===== src/rtl/seg_scan_driver.sv =====
// seg_scan_driver: multiplexed 4-digit, 7-segment scan driver.
// Turns a one-hot scan phase from an upstream ring counter into active-low
// digit enables and hex-decoded segments. It also watches the phase stream
// for non-one-hot codes (err) and out-of-order steps (seq_err), and counts
// completed rotations.
// The display value is double-buffered. A load goes into a pending
// register, which is committed at the next frame boundary (phase == 0001),
// so the digits never change in the middle of a frame.
//
// Ports:
//   clk        rising-edge system clock
//   reset      synchronous, active-high reset
//   phase      one-hot scan phase; bit k selects digit k
//   data       display value; digit k is data[4k+3:4k]
//   load       capture data into the pending buffer
//   an         active-low digit enables (registered)
//   seg        active-low segments {g,f,e,d,c,b,a} (registered)
//   idx        binary index of the last valid phase (registered)
//   frame_done one-cycle pulse on an in-sequence 0100 -> 1000 step
//   rot_count  completed rotations, saturating at 255
//   err        sticky: a non-one-hot phase was seen
//   seq_err    sticky: a valid phase arrived out of order
module seg_scan_driver (
    input  logic        clk,
    input  logic        reset,
    input  logic [3:0]  phase,
    input  logic [15:0] data,
    input  logic        load,
    output logic [3:0]  an,
    output logic [6:0]  seg,
    output logic [1:0]  idx,
    output logic        frame_done,
    output logic [7:0]  rot_count,
    output logic        err,
    output logic        seq_err
);

    localparam int unsigned DIGITS  = 4;
    localparam int unsigned DIG_W   = 4;
    localparam int unsigned DATA_W  = DIGITS * DIG_W;
    localparam int unsigned IDX_W   = 2;
    localparam int unsigned SEG_W   = 7;
    localparam int unsigned CNT_W   = 8;

    localparam logic [SEG_W-1:0]  SEG_BLANK = 7'b1111111;
    localparam logic [DIGITS-1:0] AN_OFF    = 4'b1111;
    localparam logic [CNT_W-1:0]  CNT_MAX   = 8'hFF;

    // Hex to active-low gfedcba segments.
    function automatic logic [SEG_W-1:0] hex_decode(input logic [DIG_W-1:0] v);
        logic [SEG_W-1:0] s;
        case (v)
            4'h0: s = 7'b1000000;
            4'h1: s = 7'b1111001;
            4'h2: s = 7'b0100100;
            4'h3: s = 7'b0110000;
            4'h4: s = 7'b0011001;
            4'h5: s = 7'b0010010;
            4'h6: s = 7'b0000010;
            4'h7: s = 7'b1111000;
            4'h8: s = 7'b0000000;
            4'h9: s = 7'b0010000;
            4'hA: s = 7'b0001000;
            4'hB: s = 7'b0000011;
            4'hC: s = 7'b1000110;
            4'hD: s = 7'b0100001;
            4'hE: s = 7'b0000110;
            default: s = 7'b0001110;
        endcase
        return s;
    endfunction

    // Display buffers and sequence history.
    logic [DATA_W-1:0] active;
    logic [DATA_W-1:0] pending;
    logic              pending_valid;
    logic              has_hist;
    logic [IDX_W-1:0]  hist_idx;

    // Combinational decode of the current sample.
    logic              phase_valid;
    logic [IDX_W-1:0]  phase_idx;
    logic              boundary;
    logic [DATA_W-1:0] active_next;
    logic [DIG_W-1:0]  digit;
    logic [IDX_W-1:0]  expect_idx;
    logic              out_of_seq;
    logic              done;

    // Classify the phase and work out which buffer feeds this frame.
    always_comb begin
        phase_valid = 1'b0;
        phase_idx   = '0;
        boundary    = 1'b0;
        active_next = active;
        digit       = '0;
        expect_idx  = '0;
        out_of_seq  = 1'b0;
        done        = 1'b0;

        case (phase)
            4'b0001: begin phase_valid = 1'b1; phase_idx = 2'd0; end
            4'b0010: begin phase_valid = 1'b1; phase_idx = 2'd1; end
            4'b0100: begin phase_valid = 1'b1; phase_idx = 2'd2; end
            4'b1000: begin phase_valid = 1'b1; phase_idx = 2'd3; end
            default: begin phase_valid = 1'b0; phase_idx = '0;   end
        endcase

        boundary = phase_valid && (phase_idx == 2'd0);

        // A load that lands on the boundary commits immediately; otherwise
        // any buffered value is committed, so digit 0 already shows it.
        if (boundary) begin
            if (load) begin
                active_next = data;
            end else if (pending_valid) begin
                active_next = pending;
            end
        end

        digit = active_next[{phase_idx, 2'b00} +: DIG_W];

        // Ring order is 0->1->2->3->0; the 2-bit add wraps naturally.
        expect_idx = hist_idx + IDX_W'(1);
        out_of_seq = phase_valid && has_hist && (phase_idx != expect_idx);
        done       = phase_valid && has_hist && (phase_idx == 2'd3) &&
                     (hist_idx == 2'd2);
    end

    // State and registered outputs.
    always_ff @(posedge clk) begin
        if (reset) begin
            active        <= '0;
            pending       <= '0;
            pending_valid <= 1'b0;
            has_hist      <= 1'b0;
            hist_idx      <= '0;
            an            <= AN_OFF;
            seg           <= SEG_BLANK;
            idx           <= '0;
            frame_done    <= 1'b0;
            rot_count     <= '0;
            err           <= 1'b0;
            seq_err       <= 1'b0;
        end else begin
            active <= active_next;

            if (boundary) begin
                pending_valid <= 1'b0;
                if (load) begin
                    pending <= data;
                end
            end else if (load) begin
                pending       <= data;
                pending_valid <= 1'b1;
            end

            if (phase_valid) begin
                an       <= ~(DIGITS'(1) << phase_idx);
                seg      <= hex_decode(digit);
                idx      <= phase_idx;
                hist_idx <= phase_idx;
                has_hist <= 1'b1;
                if (out_of_seq) begin
                    seq_err <= 1'b1;
                end
            end else begin
                // Blank the display; idx and sequence history hold.
                an  <= AN_OFF;
                seg <= SEG_BLANK;
                err <= 1'b1;
            end

            frame_done <= done;
            if (done && (rot_count != CNT_MAX)) begin
                rot_count <= rot_count + CNT_W'(1);
            end
        end
    end

endmodule


===== config.mk =====
export PLATFORM = asap7
export DESIGN_NAME = seg_scan_driver
export DESIGN_NICKNAME = d
export VERILOG_FILES = /design/src/rtl/seg_scan_driver.sv
export SDC_FILE = /design/constraint.sdc
export NUM_CORES = 1
export LEC_CHECK = 0
export ABC_AREA = 1
export BUFFER_PORTS_ARGS = -buffer_cell BUFx2_ASAP7_75t_R
export CAP_MARGIN = 20
export CORE_MARGIN = 1
export CORE_UTILIZATION = 60
export CORNER = BC
export CTS_BUF_LIST = BUFx8_ASAP7_75t_R
export DETAILED_ROUTE_END_ITERATION = 10
export GPL_TIMING_DRIVEN = 0
export PLACE_DENSITY_LB_ADDON = 0.2
export SLEW_MARGIN = 0
export SYNTH_ARGS = -nofsm -noshare
export SYNTH_HDL_FRONTEND = slang
export SYNTH_SLANG_ARGS = --single-unit

===== constraint.sdc =====
# times in ps, capacitances in fF
create_clock -name clk -period 290 [get_ports clk]
set_clock_uncertainty 10 [all_clocks]
set_input_delay 58 -clock clk [delete_from_list [all_inputs] [get_ports clk]]
set_output_delay 58 -clock clk [all_outputs]
set_load 2 [all_outputs]

==> results of run 1 <==
-- how the worst min path moves through the flow --
stage,slack (ps),endpoint
2_1_floorplan,25,rot_count[6]
3_3_place_gp,26,rot_count[6]
3_5_place_dp,27,rot_count[6]
4_1_cts,27,rot_count[6]
5_1_grt,29,rot_count[6]
6_report,27,rot_count[6]
-- cells by family (layout without fill, tap and decap cells) --
kind of cell / Yosys count / after routing / share of synthesized area [%]
xor+xnor: 4 / 4 / 1.43
simple gates: 146 / 146 / 30.7
flops: 58 / 58 / 37.8
buf+inv: 68 / 128 / 8.37
compound gates: 90 / 90 / 21.8
-- state kept, by name, summed over array words and instances, names as in the netlist --
register and count:
pending_valid 1, hist_idx 2, rot_count 8, active 16, pending 16, seq_err 1, err 1, frame_done 1
an 4, has_hist 1, seg 7
-- metal layers --
| metal | wire (um) | GRT usage, % | vias up |
|---|---|---|---|
| M6 | 0 | 0 | 0 |
| M4 | 56 | 3.21 | 32 |
| M2 | 282 | 17.8 | 1613 |
| M3 | 395 | 19.5 | 124 |
| M7 | 0 | 0 | - |
| M5 | 22 | 2.48 | 0 |
| M1 | - | - | 1268 |
-- metrics by stage --
step | cell area (um2) | TNS (ps) | util [%]
6_report | 51.9 | 0 | 72.2
5_1_grt | 51.9 | 0 | 72.2
4_1_cts | 51.9 | 0 | 72.2
3_5_place_dp | 49.8 | -154 | 69.3
3_3_place_gp | 49.8 | -141 | 69.3
2_1_floorplan | 44.8 | 0 | -
-- cell type report --
type / count / area (um2)
multi-input combinational: 240 / 24.1
fill: 401 / 20.0
buffer: 11 / 1.08
sequential: 58 / 16.9
clock inverter: 6 / 0.306
tap: 62 / 1.81
inverter: 57 / 2.67
timing repair buffer: 44 / 3.21
clock buffer: 10 / 1.75
-- where the power goes --
| part | internal [mW] | switching, mW | total (mW) |
|---|---|---|---|
| Combinational | 0.0404 | 0.0635 | 0.104 |
| Clock | 0.161 | 0.115 | 0.275 |
| Sequential | 0.316 | 0.00469 | 0.321 |
-- placed cells by master, fill, tap and decap left out, types with 9 or more instances in the layout --
master / count
AO21x1: 22
NAND2x1: 37
INVx1: 53
AND3x1: 9
DFFHQNx1: 58
AND2x2: 29
BUFx8: 10
BUFx2: 52
OAI21x1: 31
AOI21x1: 25
NOR2x1: 50
-- critical path, cell delays in order --
cell and delay [ps]:
BUFx2 18, INVx2 10, NAND2x1 11, AOI21x1 33, NOR2x1 50, AOI21x1 19
OAI21x1 33, NOR2x1 23, NOR2x1 13, NAND3x1 13, NAND2x1 8
==> metrics.csv, run 1 <==
stage,metric,value,unit
status,status,finished clean,
route,DRC violations left,0,
place,number of buffers added on ports,44,
cells_and_area,nets,444,
synthesis,#FFs+latches synth,58,
pwr,PD cells,13500,nW/um2
synthesis,post-synth top area share,37.8,%
worst_setup_path,"setup slack, reg-to-reg",33,ps
floorplanning,Core Region,71.9,um2
cts,post_cts resized,0,
route,DR vias/cell,6.22,
timing,Slew HR,74.6,%
worst_setup_path,critical path endpoint category,register,
timing,Max Freq,3700,MHz
cells_and_area,ant diodes,0,
worst_setup_path,CP Class,in2reg,
place,Inst Count DP,472,
place,HPWL after DPL,587,um
cts,clock sink count,58,
synthesis,predominant post-synthesis flop cell,DFFHQNx1,
pwr,Max VDD drop,3.65,mV
pwr,Tot Pwr,0.700,mW
timing,Slew Limit Fails,0,
synthesis,mapped cell area,44.8,um2
synthesis,top post-synthesis cells by area,"DFFHQNx1 38%, NOR2x1 9.8%, OAI21x1 8.1%, NAND2x1 7.2%, AOI21x1 6.5%",
route,final antenna-violating net count,0,
cts,"Reg clk slew, reported paths",11,ps
timing,Final WS setup,19.4,ps
cells_and_area,non-filler instance count after layout,488,
timing,crit path time final,271,ps
timing,hold slack,27.0,ps
place,Placer Congestion,0.579,
cts,CTS H-tree lvls,3,
hold_path,worst hold-check path type,reg2reg,
cells_and_area,P&R area growth vs syn,15.8,%
synthesis,Mean Syn Cell Area,0.122,um2
route,1st-iter DRT viols,34,
cts,cts hold-fix bufs,0,
place,DP Worst Slack,-25.8,ps
global_routing,largest net degree at the start of global routing,11,
floorplanning,Die X-Extent,10.6,um
synthesis,most frequent cells after synthesis,"58 x DFFHQNx1, 50 x INVx1, 50 x NOR2x1",
synthesis,net count after synthesis,389,
cells_and_area,share of layout cells above drive strength 1,30.3,%
synthesis,post-synth cell types,30,
floorplanning,boundary pin count,47,
timing,RSZ-0062 raised after global routing,false,
timing,Worst-Margin Slew,81.3,ps
synthesis,Mapped Cells,366,
timing,final hold violation count,0,
route,final WL,757,um
floorplanning,initial core utilization,62.3,%
cts,total CTS buffers,9,
synthesis,Async SR Flop Fraction,0,%
floorplanning,row cnt,31,
global_routing,total track usage,8.89,%
worst_setup_path,crit path max fanout,9,
cts,clock latency on the worst-skew pair,39,ps
timing,final worst path period share,93.3,%
floorplanning,die area,113,um2
worst_setup_path,WP data arrival,295,ps
synthesis,top-count cell post-synth,DFFHQNx1,
floorplanning,DIE HEIGHT,10.6,um
hold_path,hold depth,1,
cts,Root Buffer,BUFx8,
global_routing,first-pass GRT wire length,1.28,mm
route,Avg WL per Cell,1.55,um
synthesis,synth warn,1,
synthesis,"Seq/Total Area, Yosys",37.8,%
pwr,Leak,32.8,nW
cts,TritonCTS clock tree,built,
cts,CTS max path bufs,2,
global_routing,vias in the first global route,3041,
worst_setup_path,RR Startpoint,pending_valid,
worst_setup_path,Reg-to-Reg End,seg[4],
global_routing,grt ovf,0,
worst_setup_path,startpoint types,input pin,
hold_path,hold_sp,rot_count[6],
route,Vias,3037,
worst_setup_path,Worst Setup EP,seg[1],
timing,Final setup viols,0,
route,TritonRoute pass-1 iters,4,
cts,setup bufs post-CTS,0,
worst_setup_path,WP data required,314,ps
worst_setup_path,crit path from,phase[1],
worst_setup_path,path depth of the worst reg2reg path,10,
synthesis,top cell type by total area after synthesis,DFFHQNx1,
job,max_cap viols,0,
Note: power is estimated with default switching activity, not from simulation.
==> run 2, diff against run 1 <==
--- a/config.mk
+++ b/config.mk
@@ -9,9 +9,8 @@
 export BUFFER_PORTS_ARGS = -buffer_cell BUFx2_ASAP7_75t_R
 export CAP_MARGIN = 20
 export CORE_MARGIN = 1
-export CORE_UTILIZATION = 60
+export CORE_UTILIZATION = 58
 export CORNER = BC
-export CTS_BUF_LIST = BUFx8_ASAP7_75t_R
 export DETAILED_ROUTE_END_ITERATION = 10
 export GPL_TIMING_DRIVEN = 0
 export PLACE_DENSITY_LB_ADDON = 0.2
==> metrics.csv, run 2 (same netlist as run 1, synthesis figures left out) <==
stage,metric,value,unit
route,M3 WL,347,um
floorplanning,Core Region,75.6,um2
global_routing,largest net degree at the start of global routing,11,
floorplanning,boundary pin count,47,
route,1st-iter DRT viols,50,
route,Routed M4 length,61,um
cells_and_area,nets,444,
cts,setup bufs post-CTS,0,
status,status,finished clean,
worst_setup_path,startpoint types,input pin,
cts,clock latency on the worst-skew pair,44,ps
timing,Final WS setup,23.4,ps
pwr,Max VDD drop,2.92,mV
timing,Max Freq,3750,MHz
route,DRC violations left,0,
pwr,Clk pwr share,35.0,%
floorplanning,row cnt,32,
hold_path,worst hold-check path type,in2reg,
cts,Root Buffer,BUFx2,
job,max_cap viols,0,
global_routing,total track usage,8.60,%
hold_path,hold depth,2,
pwr,P_int,0.474,mW
worst_setup_path,path depth of the worst reg2reg path,10,
place,HPWL after DPL,579,um
cells_and_area,non-filler instance count after layout,490,
pwr,Net Switching,0.175,mW
route,Vias,3003,
cts,total CTS buffers,9,
global_routing,first-pass GRT wire length,1.25,mm
pwr,power share of the sequential group,49.0,%
timing,Final setup viols,0,
global_routing,grt ovf,0,
route,final antenna-violating net count,0,
cells_and_area,P&R area growth vs syn,14.9,%
place,DP Worst Slack,-22.8,ps
route,Avg WL per Cell,1.51,um
worst_setup_path,crit path max fanout,8,
floorplanning,initial core utilization,59.3,%
cts,TritonCTS clock tree,built,
floorplanning,DIE HEIGHT,10.8,um
timing,Worst-Margin Slew,77.4,ps
worst_setup_path,WP data arrival,289,ps
pwr,sw frac,26.9,%
cts,clock sink count,58,
cts,post_cts resized,0,
worst_setup_path,WP data required,312,ps
floorplanning,Die X-Extent,10.8,um
timing,Slew Limit Fails,0,
cells_and_area,"commonest non-fill, non-tap cell in the layout",BUFx2,
timing,RSZ-0062 raised after global routing,false,
place,number of buffers added on ports,44,
floorplanning,die area,116,um2
cells_and_area,share of layout cells above drive strength 1,31.0,%
place,Placer Congestion,0.561,
cts,"Reg clk slew, reported paths",21,ps
route,DR vias/cell,6.13,
cts,CTS max path bufs,2,
pwr,PD cells,12600,nW/um2
place,Inst Count DP,474,
timing,Slew HR,75.8,%
route,TritonRoute pass-1 iters,2,
worst_setup_path,CP Class,in2reg,
timing,hold slack,23.8,ps
timing,crit path time final,267,ps
cells_and_area,largest registers,"active (16), pending (16), rot_count (8)",
timing,final worst path period share,91.9,%
route,WL M2,289,um
cells_and_area,ant diodes,0,
pwr,Leak,32.3,nW
timing,final hold violation count,0,
cts,cts hold-fix bufs,0,
worst_setup_path,critical path endpoint category,register,
global_routing,vias in the first global route,2956,
cells_and_area,most frequent cells in the layout,"63 x BUFx2, 58 x DFFHQNx1, 50 x INVx1, 50 x NOR2x1, 37 x NAND2x1",
cts,CTS H-tree lvls,3,
pwr,Gate power share,16.0,%
route,final WL,739,um
## run 2: power groups by stage
stage	Sequential, mW	Clock, mW	Combinational (mW)
after detailed placement	0.330	0	0.103
final	0.318	0.227	0.104
after global routing	0.318	0.239	0.108
after global placement	0.330	0	0.103
after CTS	0.318	0.230	0.104
after floorplan	0.329	0	0.0842
## run 2: cell type report
cell class | instances | area, um2
tap | 64 | 1.87
clock buffer | 16 | 1.62
inverter | 57 | 2.67
timing repair buffer | 44 | 3.21
sequential | 58 | 16.9
fill | 440 | 24.1
multi-input combinational | 240 | 24.1
buffer | 11 | 1.08
## run 2: path summary, 6_finish.rpt
path                               startpoint      endpoint  slack, ps
worst max-delay path                 phase[1]        seg[4]         23
worst min-delay path                    reset    pending[0]         24
worst max register to register  pending_valid        seg[4]         35
worst min register to register   rot_count[6]  rot_count[6]         27
## run 2: worst max-delay path, cell delays in order
cell and delay, ps:
BUFx2 18, INVx2 10, NAND2x1 11, AOI21x1 34, NOR2x1 50, OAI21x1 12, AND2x2 18, OAI21x1 24
INVx1 27, NOR2x1 13, OAI21x1 10
## run 2: through the flow
stage	power, mW	setup TNS, ps	util, %	instance area [um2]
floorplan	0.414	0	-	44.8
global placement	0.432	-140	66.0	49.9
detailed placement	0.433	-143	66.0	49.9
CTS	0.652	0	68.1	51.5
global route	0.665	0	68.1	51.5
finish	0.649	0	68.1	51.5
## run 2: routing by layer
metal	vias to the layer above	global-route usage, %	share of wire (%)
M6	0	0	0
M5	0	3.96	5.4
M4	45	2.96	8.3
M2	1548	18.2	39
M3	143	17.0	47
M1	1267	-	-
M7	-	0	0
==> run 3, diff against run 2 <==
--- a/config.mk
+++ b/config.mk
@@ -5,11 +5,10 @@
 export SDC_FILE = /design/constraint.sdc
 export NUM_CORES = 1
 export LEC_CHECK = 0
-export ABC_AREA = 1
 export BUFFER_PORTS_ARGS = -buffer_cell BUFx2_ASAP7_75t_R
 export CAP_MARGIN = 20
 export CORE_MARGIN = 1
-export CORE_UTILIZATION = 58
+export CORE_UTILIZATION = 57
 export CORNER = BC
 export DETAILED_ROUTE_END_ITERATION = 10
 export GPL_TIMING_DRIVEN = 0
==> metrics.csv, run 3 <==
stage,metric,value,unit
route,Routed M4 length,49,um
timing,TNS Setup,0,ps
route,final antenna-violating net count,0,
cells_and_area,final core utilization,67.8,%
global_routing,vias in the first global route,2703,
timing,Worst-Margin Slew,101,ps
synthesis,"Seq/Total Area, Yosys",41.1,%
cts,CTS H-tree lvls,3,
route,final WL,676,um
cells_and_area,nets,390,
cts,cts hold-fix bufs,0,
hold_path,worst hold-check path type,in2reg,
pwr,Tot Pwr,0.669,mW
cells_and_area,non-filler instance count after layout,434,
route,1st-iter DRT viols,55,
worst_setup_path,critical path endpoint category,register,
synthesis,#FFs+latches synth,58,
synthesis,most frequent cells after synthesis,"58 x DFFHQNx1, 44 x INVx1, 30 x NAND2x1",
synthesis,Mapped Cells,313,
cts,Root Buffer,BUFx2,
pwr,PD cells,14000,nW/um2
worst_setup_path,CP Class,in2reg,
synthesis,Mean Syn Cell Area,0.131,um2
cts,setup bufs post-CTS,0,
route,Max Used Layer,M5,
timing,RSZ-0062 raised after global routing,false,
timing,Max Freq,3840,MHz
synthesis,Async SR Flop Fraction,0,%
floorplanning,DIE HEIGHT,10.5,um
worst_setup_path,startpoint types,input pin,
cts,CTS max path bufs,2,
cells_and_area,P&R area growth vs syn,16.2,%
synthesis,top-count cell post-synth,DFFHQNx1,
route,Avg WL per Cell,1.56,um
cells_and_area,"commonest non-fill, non-tap cell in the layout",BUFx2,
worst_setup_path,WP data arrival,293,ps
synthesis,synth warn,1,
global_routing,grt ovf,0,
cts,"Reg clk slew, reported paths",23,ps
place,number of buffers added on ports,43,
place,Placer Congestion,0.538,
synthesis,post-synth top area share,41.1,%
synthesis,top cell type by total area after synthesis,DFFHQNx1,
cts,TritonCTS clock tree,built,
synthesis,mapped cell area,41.2,um2
worst_setup_path,crit path max fanout,10,
status,status,finished clean,
global_routing,total track usage,8.06,%
synthesis,net count after synthesis,336,
cts,clock sink count,58,
synthesis,top post-synthesis cells by area,"DFFHQNx1 41%, NAND2x1 6.4%, OAI21x1 5.7%, NOR2x1 5.3%, INVx1 4.7%",
timing,final hold violation count,0,
cells_and_area,ant diodes,0,
timing,Slew HR,68.4,%
route,DR vias/cell,6.48,
route,Vias,2812,
cells_and_area,largest registers,"active (16), pending (16), rot_count (8)",
floorplanning,row cnt,31,
place,HPWL after DPL,525,um
route,M3 WL,330,um
cells_and_area,Finished Cell Area,47.8,um2
route,TritonRoute pass-1 iters,4,
global_routing,first-pass GRT wire length,1.16,mm
place,Inst Count DP,418,
pwr,Leak,28.8,nW
cts,post_cts resized,0,
cells_and_area,share of layout cells above drive strength 1,34.4,%
floorplanning,Core Region,70.5,um2
job,max_cap viols,0,
route,WL M2,264,um
place,DP Area,46.1,um2
timing,Final setup viols,0,
synthesis,predominant post-synthesis flop cell,DFFHQNx1,
timing,Slew Limit Fails,0,
floorplanning,initial core utilization,58.4,%
cells_and_area,most frequent cells in the layout,"66 x BUFx2, 58 x DFFHQNx1, 44 x INVx1, 30 x NAND2x1, 25 x NOR2x1",
floorplanning,die area,110,um2
global_routing,largest net degree at the start of global routing,11,
synthesis,post-synth cell types,33,
floorplanning,Die X-Extent,10.5,um
cts,clock latency on the worst-skew pair,45,ps
timing,final worst path period share,89.7,%
pwr,Max VDD drop,3.42,mV
cts,total CTS buffers,9,
worst_setup_path,WP data required,323,ps
timing,crit path time final,260,ps
route,DRC violations left,0,
floorplanning,boundary pin count,47,
[run 3: changes by cell type after synthesis, moves of 7 or more]
cell / change
AO221x1: +9
OAI21x1: -11
NOR2x1: -25
AOI211x1: +7
AOI21x1: -21
AND2x2: -16
NAND2x1: -7
AO21x1: -13
OA211x2: +11
[run 3: worst paths after layout]
kind,from,end,slack (ps),cells after the start
max,phase[0],seg[0],30,9
min,data[4],pending[4],16,3
max reg2reg,pending_valid,seg[3],42,8
min reg2reg,seq_err,seq_err,28,1
[run 3: logic make-up after synthesis]
kind of cell,share of synthesized area [%]
AO/OA/AOI/OAI,23.6
XOR/XNOR,2.76
adder cells (fa/ha/maj),0.319
buffers and inverters,9.39
flip-flops,41.1
AND/OR/NAND/NOR,22.8
[run 3: routing by layer]
metal	vias up	GRT usage, %
M6	0	0
M4	43	3.09
M7	-	0
M5	0	3.82
M1	1159	-
M2	1495	16.6
M3	115	15.9
[run 3: report_power, final]
group          internal, mW  leakage, nW  total (mW)  switching, mW
Combinational        0.0461         18.4       0.105         0.0593
Sequential            0.315         9.05       0.320        0.00558
Clock                 0.128         1.34       0.243          0.115
[run 3: worst max-delay path: stages]
cell      delay [ps]
BUFx2             17
INVx1             11
OR4x2             43
OA211x2           28
AOI211x1          11
AOI221x1          47
XOR2x1            31
AND3x1            16
OR4x1             26
[run 3: cell type report]
cell class | count | area (um2)
multi-input combinational | 188 | 20.4
buffer | 19 | 1.71
inverter | 48 | 2.16
sequential | 58 | 16.9
clock inverter | 2 | 0.175
timing repair buffer | 43 | 3.13
clock buffer | 14 | 1.55
fill | 383 | 22.7
tap | 62 | 1.81
[run 3: per-stage QoR]
stage	hold slack (ps)	setup WS [ps]
after global routing	14.2	24.4
after global placement	26.8	-19.6
after detailed placement	26.5	-21.6
after CTS	15.7	32.8
after floorplan	25.3	2.72
final	16.5	29.9
